--- src/rtl/dram_pkg.sv ---
// Shared DRAM command encoding and bank-geometry constants for the address composer.
package dram_pkg;

  localparam int NUM_BANKS      = 16;
  localparam int BANK_IDX_BITS  = 4;
  localparam int DRAM_ADDR_BITS = 17;

  typedef enum logic [2:0] {
    CMD_NOP  = 3'd0,
    CMD_ACT  = 3'd1,
    CMD_RD   = 3'd2,
    CMD_WR   = 3'd3,
    CMD_PRE  = 3'd4,
    CMD_PREA = 3'd5
  } cmd_e;

  function automatic logic [BANK_IDX_BITS-1:0] bank_idx(input logic [1:0] bg, input logic [1:0] ba);
    return {bg, ba};
  endfunction

endpackage

--- src/rtl/bank_row_table.sv ---
// Per-bank open flag and active row; combinational read, single write/close per cycle.
module bank_row_table
  import dram_pkg::*;
#(
  parameter int ROW_BITS = 8
) (
  input  logic                     clk,
  input  logic                     rst,
  input  logic [BANK_IDX_BITS-1:0] rd_idx_i,
  output logic                     rd_open_o,
  output logic [ROW_BITS-1:0]      rd_row_o,
  input  logic                     wr_en_i,
  input  logic [BANK_IDX_BITS-1:0] wr_idx_i,
  input  logic [ROW_BITS-1:0]      wr_row_i,
  input  logic                     close_en_i,
  input  logic [BANK_IDX_BITS-1:0] close_idx_i,
  input  logic                     close_all_i
);

  logic [NUM_BANKS-1:0] open_q, open_d;
  logic [ROW_BITS-1:0]  row_q [NUM_BANKS];
  logic [ROW_BITS-1:0]  row_d [NUM_BANKS];

  assign rd_open_o = open_q[rd_idx_i];
  assign rd_row_o  = row_q[rd_idx_i];

  // Close-all dominates; the decoder never asserts more than one port per cycle anyway.
  always_comb begin
    open_d = open_q;
    row_d  = row_q;
    if (close_all_i) begin
      open_d = '0;
    end else if (close_en_i) begin
      open_d[close_idx_i] = 1'b0;
    end else if (wr_en_i) begin
      open_d[wr_idx_i] = 1'b1;
      row_d[wr_idx_i]  = wr_row_i;
    end
  end

  always_ff @(posedge clk) begin
    if (rst) begin
      open_q <= '0;
      for (int i = 0; i < NUM_BANKS; i++) row_q[i] <= '0;
    end else begin
      open_q <= open_d;
      row_q  <= row_d;
    end
  end

endmodule

--- src/rtl/dram_addr_composer.sv ---
// Rebuilds {row,bg,ba,col} bus addresses from a multiplexed DRAM command stream,
// flagging protocol violations and counting them.
module dram_addr_composer
  import dram_pkg::*;
#(
  parameter int ROW_BITS   = 8,
  parameter int COL_BITS   = 4,
  parameter int PADDR_BITS = 19
) (
  input  logic                      clk,
  input  logic                      rst,
  input  logic                      cmd_valid,
  output logic                      cmd_ready,
  input  logic [2:0]                cmd,
  input  logic [DRAM_ADDR_BITS-1:0] addr_in,
  input  logic [1:0]                bg_in,
  input  logic [1:0]                ba_in,
  output logic                      out_valid,
  input  logic                      out_ready,
  output logic [PADDR_BITS-1:0]     out_addr,
  output logic                      out_is_write,
  output logic                      err_pulse,
  output logic [7:0]                err_count
);

  if (PADDR_BITS < COL_BITS + BANK_IDX_BITS + ROW_BITS) begin : g_chk_paddr
    $error("PADDR_BITS too small for row+bank+col");
  end
  if (ROW_BITS + COL_BITS > DRAM_ADDR_BITS) begin : g_chk_row_col
    $error("ROW_BITS+COL_BITS exceeds DRAM address bus");
  end

  logic [BANK_IDX_BITS-1:0] bank;
  logic                     accept;
  logic                     tbl_open;
  logic [ROW_BITS-1:0]      tbl_row;
  logic                     act_en, pre_en, prea_en, load_en, viol;
  logic                     unused_addr_bits;

  logic                  out_valid_q, out_valid_d;
  logic [PADDR_BITS-1:0] out_addr_q, out_addr_d;
  logic                  out_is_write_q, out_is_write_d;
  logic                  err_pulse_q;
  logic [7:0]            err_count_q, err_count_d;

  assign bank             = bank_idx(bg_in, ba_in);
  assign cmd_ready        = !out_valid_q || out_ready;
  assign accept           = cmd_valid && cmd_ready;
  assign unused_addr_bits = ^addr_in;

  always_comb begin
    act_en  = 1'b0;
    pre_en  = 1'b0;
    prea_en = 1'b0;
    load_en = 1'b0;
    viol    = 1'b0;
    if (accept) begin
      case (cmd)
        CMD_NOP:  ;
        CMD_ACT:  if (tbl_open) viol = 1'b1; else act_en = 1'b1;
        CMD_RD,
        CMD_WR:   if (tbl_open) load_en = 1'b1; else viol = 1'b1;
        CMD_PRE:  pre_en = 1'b1;
        CMD_PREA: prea_en = 1'b1;
        default:  viol = 1'b1;
      endcase
    end
  end

  bank_row_table #(
    .ROW_BITS(ROW_BITS)
  ) u_table (
    .clk        (clk),
    .rst        (rst),
    .rd_idx_i   (bank),
    .rd_open_o  (tbl_open),
    .rd_row_o   (tbl_row),
    .wr_en_i    (act_en),
    .wr_idx_i   (bank),
    .wr_row_i   (addr_in[ROW_BITS-1:0]),
    .close_en_i (pre_en),
    .close_idx_i(bank),
    .close_all_i(prea_en)
  );

  // A new column command reloads the register in the same cycle the old result drains.
  always_comb begin
    out_valid_d    = out_valid_q;
    out_addr_d     = out_addr_q;
    out_is_write_d = out_is_write_q;
    if (load_en) begin
      out_valid_d = 1'b1;
      out_addr_d  = '0;
      out_addr_d[COL_BITS-1:0]                    = addr_in[COL_BITS-1:0];
      out_addr_d[COL_BITS +: BANK_IDX_BITS]       = bank;
      out_addr_d[COL_BITS+BANK_IDX_BITS +: ROW_BITS] = tbl_row;
      out_is_write_d = (cmd == CMD_WR);
    end else if (out_valid_q && out_ready) begin
      out_valid_d = 1'b0;
    end
  end

  always_comb begin
    err_count_d = err_count_q;
    if (viol && err_count_q != 8'hFF) err_count_d = err_count_q + 8'd1;
  end

  always_ff @(posedge clk) begin
    if (rst) begin
      out_valid_q    <= 1'b0;
      out_addr_q     <= '0;
      out_is_write_q <= 1'b0;
      err_pulse_q    <= 1'b0;
      err_count_q    <= 8'd0;
    end else begin
      out_valid_q    <= out_valid_d;
      out_addr_q     <= out_addr_d;
      out_is_write_q <= out_is_write_d;
      err_pulse_q    <= viol;
      err_count_q    <= err_count_d;
    end
  end

  assign out_valid    = out_valid_q;
  assign out_addr     = out_addr_q;
  assign out_is_write = out_is_write_q;
  assign err_pulse    = err_pulse_q;
  assign err_count    = err_count_q;

endmodule

--- config.mk ---
export PLATFORM = ihp-sg13g2
export DESIGN_NAME = dram_addr_composer
export DESIGN_NICKNAME = d
export VERILOG_FILES = /design/src/rtl/dram_pkg.sv /design/src/rtl/bank_row_table.sv /design/src/rtl/dram_addr_composer.sv
export SDC_FILE = /design/constraint.sdc
export NUM_CORES = 1
export LEC_CHECK = 0
export ABC_AREA = 1
export BUFFER_PORTS_ARGS = -buffer_cell sg13g2_buf_4
export CAP_MARGIN = 20
export CORE_ASPECT_RATIO = 2
export CORE_MARGIN = 30
export CORE_UTILIZATION = 39
export DETAILED_ROUTE_END_ITERATION = 8
export HOLD_SLACK_MARGIN = 0.08
export RECOVER_POWER = 50
export SLEW_MARGIN = 10
export SYNTH_ARGS = -nofsm -noshare
export SYNTH_HDL_FRONTEND = slang
export SYNTH_SLANG_ARGS = --single-unit
--- constraint.sdc ---
create_clock -name clk -period 1.4 [get_ports clk]
set_input_delay 0.28 -clock clk [delete_from_list [all_inputs] [get_ports clk]]
set_output_delay 0.28 -clock clk [all_outputs]
set_load 0.05 [all_outputs]
After elaboration in Yosys (flattened, before gate mapping)
Index checks and enable logic that the tools add are counted.
W data, S select, Z words.
{"block": "totals", "reg_bits": 171, "latchBits": 0, "ram_bits": 0, "mem_bits_ro": 0, "in_bits": 28, "out_inout_bits": 31, "wordCells": 79, "memories": 0}
{"block": "classes", "n_addsub": 1, "multipliers": 0, "n_div": 0, "order_cmp": 4, "n_eq_ne": 6, "n_shift": 0, "n_mux": 26, "bitwise_logic": 6, "n_reduce_logical": 14}
{"op": "$bwmux W128", "count": 1}
{"op": "$bmux W8 S4", "count": 1}
{"op": "$demux W8 S4", "count": 1}
{"op": "$mux W16", "count": 2}
{"op": "$mux W8", "count": 3}
{"op": "$and A16 B16 Y16", "count": 1}
{"op": "$not A16 Y16", "count": 1}
{"op": "$or A16 B16 Y16", "count": 1}
{"op": "$mux W1", "count": 15}
{"op": "$add A8 B1 Y8 const B", "count": 1}
{"op": "$ne A8 B8 Y1 const B", "count": 1}
{"op": "$eq A3 B2 Y1 const B", "count": 2}
{"op": "$eq A3 B3 Y1 const B", "count": 2}
{"op": "$ge A5 B5 Y1 const B", "count": 1}
{"op": "$logic_and A1 B1 Y1", "count": 5}
{"op": "$lt A4 B5 Y1 const B", "count": 1}
{"op": "$lt A5 B1 Y1 const B", "count": 1}
{"op": "$not A4 Y5", "count": 1}
{"op": "$bmux W1 S4", "count": 1}
{"op": "$demux W1 S4", "count": 1}
{"op": "$ge A4 B1 Y1 const B", "count": 1}
{"op": "$reduce_bool A2 Y1", "count": 2}
{"op": "$reduce_or A2 Y1", "count": 2}
{"op": "$eq A3 B1 Y1 const B", "count": 1}
{"op": "7 further kinds", "count": 8}

Logic depth before layout (Yosys ltp)
Gate-level depths: netlist of run 1.
{"block": "depth", "ltp_word": 7, "depth_mapped": 17, "mapped_depth_nobuf": 14}

By module
From an unflattened synthesis of run 1, not the netlist that was laid out.
{"block": "unflattened", "hier_cells": 1182, "hier_area_um2": 16765.1}
{"module": "bank_row_table", "n_inst": 1, "cells_per_inst": 1031, "area_each_um2": 14399.1}
{"module": "dram_addr_composer", "n_inst": 1, "cells_per_inst": 151, "area_each_um2": 2366.0}

Worst setup path after synthesis of run 1
No wires, ideal clock.
{"block": "synth_path", "path_type": "register -> register", "from": "reg out_valid_q, in the netlist out_valid", "to": "reg u_table.open_q[3]", "setup_time_ns": 0.138, "t_arrival_ns": 1.442, "required_time_ns": 1.262, "setup_slack_ns": -0.180, "stages_incl_launch_ff": 11, "n_path_buf": 3, "cell_sequence": "dfrbpq_1 -> nand2b_1 -> nand2_1 -> inv_1 -> nand2_1 -> nor3_2 -> buf_8 -> buf_16 -> nand2_2 -> buf_8 -> a221oi_1"}
{"block": "synth_between", "elab_chain_cells": 5}
{"element": "from (decl)", "line": "dram_addr_composer.sv:40", "rtl": "logic out_valid_q, out_valid_d;"}
{"element": "from (signal assigned)", "line": "dram_addr_composer.sv:116", "rtl": "out_valid_q <= out_valid_d;"}
{"element": "$logic_not A1 Y1 (*)", "line": "dram_addr_composer.sv:47", "rtl": "assign cmd_ready = !out_valid_q || out_ready;"}
{"element": "$logic_or A1 B1 Y1 (*)", "line": "dram_addr_composer.sv:47"}
{"element": "via cmd_ready", "line": "dram_addr_composer.sv:13", "rtl": "output logic cmd_ready,"}
{"element": "$logic_and A1 B1 Y1 (*)", "line": "dram_addr_composer.sv:48", "rtl": "assign accept = cmd_valid && cmd_ready;"}
{"element": "$mux W1", "line": "dram_addr_composer.sv:57", "rtl": "if (accept) begin"}
{"element": "$mux W16 (tied with other cells)", "line": "bank_row_table.sv:33", "rtl": "end else if (close_en_i) begin"}
{"element": "to (signal assigned)", "line": "bank_row_table.sv:46", "rtl": "open_q <= open_d;"}
{"element": "to (decl)", "line": "bank_row_table.sv:20", "rtl": "logic [NUM_BANKS-1:0] open_q, open_d;"}
Mark *: on every way through the listed nets, which the timed path passes. The rest lies on a longest branch.
A chain may end at the register's enable or synchronous reset.

Worst setup path in the final report of run 1
{"block": "layout_path", "from": "reg u_table.open_q[11]", "to": "reg u_table.row_q[75] (netlist name)"}
{"block": "layout_between", "elab_chain_cells": 6}
{"element": "$bmux W1 S4", "line": "bank_row_table.sv:24", "rtl": "assign rd_open_o = open_q[rd_idx_i];"}
{"element": "$mux W1 (implied by the code)", "line": "bank_row_table.sv:24"}
{"element": "$mux W1", "line": "dram_addr_composer.sv:60", "rtl": "CMD_ACT: if (tbl_open) viol = 1'b1; else act_en = 1'b1;"}
{"element": "$mux W1", "line": "dram_addr_composer.sv:58", "rtl": "case (cmd)"}
{"element": "$mux W1", "line": "dram_addr_composer.sv:57"}
{"element": "$reduce_and A3 Y1 (no line)"}
{"element": "to (signal assigned)", "line": "bank_row_table.sv:47", "rtl": "row_q <= row_d;"}
{"element": "to (decl)", "line": "bank_row_table.sv:21", "rtl": "logic [ROW_BITS-1:0] row_q [NUM_BANKS];"}
No other way between the ends. The select of a mux whose other input is x is not followed.

==> results of run 1 <==
==> timing repair <==
action / 4_1_cts / 5_1_grt
pin swaps: 0 / 15
gates cloned: 0 / 0
setup endpoints to repair: 1 / 144
gates resized for setup: 1 / 38
hold buffers: 0 / 0
setup buffers: 0 / 12
==> routing by layer <==
layer   vias up  part of all wire  GRT usage
Metal5        -           0.00015          0
Metal4        2             0.062   0.001212
Metal3      249              0.34    0.08413
Metal2     3579              0.59     0.2005
Metal1     4071                 -          -
==> power breakdown <==
| part | switching (mW) | total [mW] | internal [mW] |
|---|---|---|---|
| logic | 0.348 | 0.500 | 0.152 |
| registers | 0.00916 | 6.67 | 6.66 |
| clock network | 1.90 | 6.99 | 5.09 |
==> cell families (layout without fill, tap and decap cells) <==
logic type                count (synthesis)  count (layout)  synth area share
other                                     2             174         0.0009438
DFF                                     171             171            0.5447
xor gates and xnor gates                  2               2          0.001888
AOI/OAI and AO/OA                       415             415            0.2578
and+or+nand+nor                         125             125           0.07409
buffers and inverters                   252             499            0.1206
==> layout make-up <==
cell class | count | area [sq um]
clock buffer | 49 | 2223
sequential | 171 | 8383
fill | 2188 | 18310
timing repair buffer | 267 | 2847
multi-input combinational | 542 | 5166
clock inverter | 11 | 59.88
inverter | 172 | 950.7
tie | 174 | 1263
==> how the worst min path moves through the flow <==
stage                                  from                 to  slack [ns]
after global routing                    rst          err_pulse        0.10
final                                   rst          out_valid        0.13
after detailed placement  u_table.row_q[64]  u_table.row_q[64]        0.28
after global placement    u_table.row_q[99]  u_table.row_q[99]        0.27
after CTS                               rst          out_valid        0.11
after floorplan           u_table.row_q[72]  u_table.row_q[72]        0.27
==> registers in the layout (all words and copies together), names as in the netlist <==
name,count
out_valid,1
out_addr,16
err_pulse,1
u_table.row_q,128
out_is_write,1
u_table.open_q,16
err_count,8
==> stage by stage <==
| step | TNS, ns | setup slack [ns] |
|---|---|---|
| floorplan | -3.457 | -0.08183 |
| global placement | -28.18 | -0.2264 |
| detailed placement | -33.22 | -0.2502 |
| CTS | -0.02129 | -0.01324 |
| global route | -1.729 | -0.06556 |
| finish | 0 | 0.01219 |
==> worst max-delay path, cell delays in order (launching register included) <==
cell and delay (ns):
dfrbpq_1 0.19, nand3_1 0.06, nand2_2 0.06, nor2_2 0.05
nor2_1 0.04, nor2_2 0.06, nand2_2 0.06, nor3_2 0.11
buf_2 0.13, buf_8 0.09, nand2_2 0.12, buf_8 0.13
o21ai_1 0.11, a21oi_1 0.05
==> cell usage in the layout (no fill, tap or decap), types with 16 or more instances in the layout <==
cell type / n
dfrbpq_1: 168
buf_8: 35
a21oi_1: 185
buf_1: 160
a22oi_1: 64
buf_2: 34
buf_16: 49
o21ai_1: 148
buf_4: 38
nor2_1: 27
tiehi: 171
nand2_2: 36
nand2_1: 23
a221oi_1: 16
inv_1: 181
==> impl_results.md, run 1 <==
* GR Overflow Total at 0
* Synthesized area per cell at 15.91 sq um
* Worst Tran Pin Value at 0.3336 ns
* Fmax at 720.6 MHz
* Max Slew Vio Count at 0
* FF-to-FF End: u_table.row_q[75]
* All-Layer GR Usage at 0.06854
* Crit path from: u_table.open_q[11]
* Worst min-delay path class: in -> reg
* MaxCap Viol Count at 0
* Power Density at 677.8 mW/mm^2
* Area Growth Syn to Fin at 35.81%
* N_diodes at 0
* DRT iter0 DRCs at 564
* Yosys top cell area share at 0.5447
* Drt first pass iters at 5
* Sequential area share after synthesis at 0.5447
* FF+latch count, synth at 171
* Peak supply drop at 22310 uV
* Worst path arrival time at 1.56 ns
* IO Port Bufs at 46
* Reg2reg path depth at 13
* WS Path Type: reg -> reg
* Final core occ at 0.5329
* Outcome: finished with violations
* Critical path endpoint: u_table.row_q[75]
* WHS Path Cells at 2
* Fin area at 0.02089 sq mm
* Area of the mapped netlist at 0.01538 sq mm
* Row count at 74
* Total chip power at 14.16 mW
* Crit end category: flop
* Failing checks: fanout limit
* Max_slew headroom at 0.8669
* CTS Buf Count at 49
* Metal4 WL at 2.116 mm
* Top cells by area, synth: dfrbpq_1 54%, a21oi_1 11%, o21ai_1 8.7%, inv_1 6.1%, a22oi_1 4.5%
* Final wirelength at 34.29 mm
* Die W at 200.4 microns
* Detailed-route vias per instance at 5.701
* N_taps at 0
* Period minus WS final at 1.388 ns
* Largest net degree at the start of global routing at 17
* HPWL Detailed at 26.68 mm
* First-pass GRT wire length at 52.43 mm
* CTS tree: done
* CTS H-tree depth at 5
* DRC violations left at 0
* Final Setup Violations at 0
* Bufs on Longest Clock Path at 3
* # IOs at 59
* Period utilisation layout at 0.9913
* List of most frequent post-synthesis cells: 187 x a21oi_1, 171 x dfrbpq_1, 171 x inv_1
* Root buf cell: buf_16
* Die Area at 0.06832 sq mm
* Fin Hold WS at 0.1329 ns
* Layout cell share with drive strength beyond 1 at 0.1522
* Worst-path maximum fanout at 8
* Post-placement cell count at 1314
* Core area at 0.03921 sq mm
* RSZ-0062 raised after global routing: yes
* Post-route insts no fill at 1386
* Max Clock Skew at 0.007565 ns
* Wirelength per Cell at 24.74 microns
* Ys flop type: dfrbpq_1
* CTS Sinks at 171
* Number of global-route vias before repair at 7572
* R2R setup slack at 0.01 ns
* Nets at 1405
* Reg clk slew, reported paths at 0.02 ns
* Final GP Congestion at 0.4733
* Cell accounting for the most synthesized area: dfrbpq_1
* ANT nets after route at 0
* Nature of the critical path startpoint: flop
* Leak at 1281 nW
* Metal3 WL post-DR at 11.80 mm
* Post-Synthesis Cells at 967
* Most frequent cell after synthesis: a21oi_1
* Vias post-DR at 7901
* Syn. warnings at 1
* Worst r2r src: u_table.open_q[11]
* Unique cell type count in the Yosys netlist at 26
* Placed cell areas at 0.01844 sq mm
* Initial Utilization at 0.3924
* Pins over their fanout limit at 1
* Antenna violations before repair at 0
* Hold Violations, Final at 0
* Die height at 340.9 microns
* Crit path required time at 1.57 ns
* Skew-Pair Late Insertion Delay at 0.29 ns
* Wl on Metal2 at 20.37 mm
(Power assumes the default switching activity.)
==> inputs of run 2 (changes only) <==
==> constraint.sdc (replaced) <==
create_clock -name clk -period 1.4 [get_ports clk]
set_input_delay 0.28 -clock clk [delete_from_list [all_inputs] [get_ports clk]]
set_output_delay 0.28 -clock clk [all_outputs]
set_load 0.005 [all_outputs]
==> impl_results.md, run 2 (synthesis gave the netlist of run 1 again) <==
* Outcome: finished with violations
* Failing checks: fanout limit, setup timing
* P_int at 11.90 mW (about the same)
* Worst path arrival time at 1.62 ns (+0.06 ns)
* Detailed-route vias per instance at 5.660 (-0.72%)
* CTS Sinks at 171 (unchanged)
* Die height at 340.9 microns (unchanged)
* Gate power share at 0.034 (about the same)
* GR Overflow Total at 0 (unchanged)
* Cell Chain, Critical Path: buf_4 > buf_1 > nand3_1 > nand2_2 > nor2_2 > nor2_2 > nor2_2 > nand2_2 > nor3_2 > buf_2 > buf_8 > nand2_2 > buf_4 > buf_8 > o21ai_1 > a21oi_1
* Final Setup Violations at 21 (+21)
* Commonest non-fill, non-tap cell in the layout: a21oi_1
* CTS H-tree depth at 5 (unchanged)
* WHS Path Cells at 2 (unchanged)
* Row count at 74 (unchanged)
* Post-placement cell count at 1302 (-0.91%)
* Skew-Pair Late Insertion Delay at 0.30 ns (about the same)
* Hold path endpoint: out_valid
* Max Slew Vio Count at 0 (unchanged)
* Hold_sp: rst
* Worst min-delay path class: in -> reg
* ANT nets after route at 0 (unchanged)
* Number of global-route vias before repair at 7485 (-1.1%)
* CTS tree: done
* HPWL Detailed at 26.51 mm (-0.66%)
* DRT iter0 DRCs at 507 (-10%)
* IO Port Bufs at 46 (unchanged)
* Power Density at 673.1 mW/mm^2 (-0.69%)
* Largest net degree at the start of global routing at 17 (unchanged)
* Worst path bufs/invs at 6 (+3)
* Multi-input gate area at 0.005175 sq mm (+0.18%)
* Number of flip-flops under the largest register name at 128 (unchanged)
* Max Clock Skew at 0.01017 ns (+0.002605 ns)
* Nets at 1403 (-0.14%)
* Worst path depth at 16 (+3)
* Seq. cell area at 0.008393 sq mm (+0.13%)
* Top Usage Layer GRT: Metal2
* Sequential share of power at 0.471 (about the same)
* Hold_buf cts at 0 (unchanged)
* Leak at 1268 nW (-0.96%)
* Most frequent cells in the layout: 186 x a21oi_1, 182 x inv_1, 171 x tiehi, 162 x dfrbpq_1, 148 x o21ai_1
* Root buf cell: buf_16
* DRC violations left at 0 (unchanged)
* Critical-path top delay cell: buf_2
* Die W at 200.4 microns (unchanged)
* Crit end category: flop
* Worst Tran Pin Value at 0.4466 ns (+0.1130 ns)
* MaxCap Viol Count at 0 (unchanged)
* Layout cell share with drive strength beyond 1 at 0.1474 (-0.004838)
* Nature of the critical path startpoint: input pin
* Final wirelength at 34.28 mm (about the same)
* Final TNS setup at -0.4073 ns (-0.4073 ns)
* Final GP Congestion at 0.4761 (+0.59%)
* Fillcell total at 2204 (+0.73%)
* Bufs on Longest Clock Path at 3 (unchanged)
* Max_slew headroom at 0.8219 (-0.04506)
* Reg2reg path depth at 14 (+1)
* Vias post-DR at 7833 (-0.86%)
* Largest register by flop count: u_table.row_q
* N_taps at 0 (unchanged)
* All-Layer GR Usage at 0.06827 (-0.0002710)
* # IOs at 59 (unchanged)
* Fmax at 689.8 MHz (-4.3%)
* Crit path required time at 1.57 ns (about the same)
* Wirelength per Cell at 24.77 microns (+0.13%)
* Switching share of power at 0.1596 (about the same)
* First-pass GRT wire length at 52.46 mm (about the same)
* Post-route insts no fill at 1384 (-0.14%)
* Drt first pass iters at 5 (unchanged)
* Peak supply drop at 5575 uV (-75%)
* RSZ-0062 raised after global routing: yes
* Placed cell areas at 0.01820 sq mm (-1.3%)
* Critical path's top delay family: buffers and inverters
* Reg clk slew, reported paths at 0.02 ns (about the same)
* Proportion of power drawn by the clock network at 0.495 (about the same)
* Core area at 0.03921 sq mm (unchanged)
* Period minus WS final at 1.450 ns (+0.06190 ns)
* Initial Utilization at 0.3924 (unchanged)
* Antenna violations before repair at 0 (unchanged)
* Period utilisation layout at 1.036 (+0.04421)
* Pins over their fanout limit at 1 (unchanged)
* Fin area at 0.02103 sq mm (+0.68%)
* N_diodes at 0 (unchanged)
* GRT Metal3 Usage at 0.08484 (+0.0007168)
* Setup ws final at -0.04970 ns (-0.06190 ns)
* Pre-CTS setup slack at -0.4535 ns (-0.2033 ns)
* CP peak stage delay at 0.15 ns (-0.04 ns)
* Worst r2r src: u_table.open_q[4]
* WS Path Type: in -> reg
* GR Layer Usage Metal4 at 0.0001913 (-0.001020)
* Psw at 2.259 mW (about the same)
* Area Growth Syn to Fin at 36.73%
* Die Area at 0.06832 sq mm (unchanged)
* Hold Violations, Final at 0 (unchanged)
* R2R setup slack at -0.04 ns (-0.05 ns)
* Worst-path maximum fanout at 7 (-1)
* CTS Buf Count at 49 (unchanged)
* FF-to-FF End: u_table.row_q[46]
* Metal2 Resource Use GR at 0.1994 (-0.001084)
run 2: metal layers:
layer | up-vias | routed length [microns]
Metal5 | - | 23
Metal1 | 4068 | -
Metal3 | 264 | 11610
Metal4 | 2 | 1844
Metal2 | 3499 | 20800
run 2: layout make-up:
type	count	share of cell area
tie cells	174	0.06004
flip-flops and latches	171	0.3991
clock inverters	11	0.002847
repair buffers	265	0.1412
multi-input cells	542	0.2460
clock buffers	49	0.1057
inverters	172	0.04512
run 2: stage by stage:
step | total power, mW | utilization | hold WS, ns
after CTS | 14.19 | 0.5262 | 0.1113
after detailed placement | 7.168 | 0.4642 | 0.2783
final | 14.16 | 0.5365 | 0.1288
after floorplan | 6.989 | - | 0.2662
after global routing | 14.49 | 0.5365 | 0.09833
after global placement | 7.161 | 0.4640 | 0.2746
run 2: how the worst max path moves through the flow:
stage | from | to | slack, ns
2_1_floorplan | ba_in[0] | u_table.open_q[3] | -0.08
3_3_place_gp | ba_in[1] | out_addr[12] | -0.46
3_5_place_dp | ba_in[1] | out_addr[12] | -0.45
4_1_cts | u_table.open_q[9] | u_table.row_q[119] | -0.02
5_1_grt | u_table.open_q[2] | u_table.row_q[47] | -0.10
6_report | ba_in[1] | u_table.row_q[46] | -0.05
run 2: timing repair:
item | in CTS | in global routing
hold endpoints to repair | 0 | 0
pin swaps | 13 | 11
resized for setup | 17 | 45
endpoints found under the setup margin | 54 | 129
setup buffers | 9 | 15
run 2: power by group through the flow:
stage	Combinational, mW	Clock (mW)	Sequential (mW)
after floorplan	0.277	0	6.71
after global placement	0.447	0	6.71
after detailed placement	0.453	0	6.71
after CTS	0.461	7.06	6.67
after global routing	0.533	7.29	6.67
final	0.477	7.01	6.67
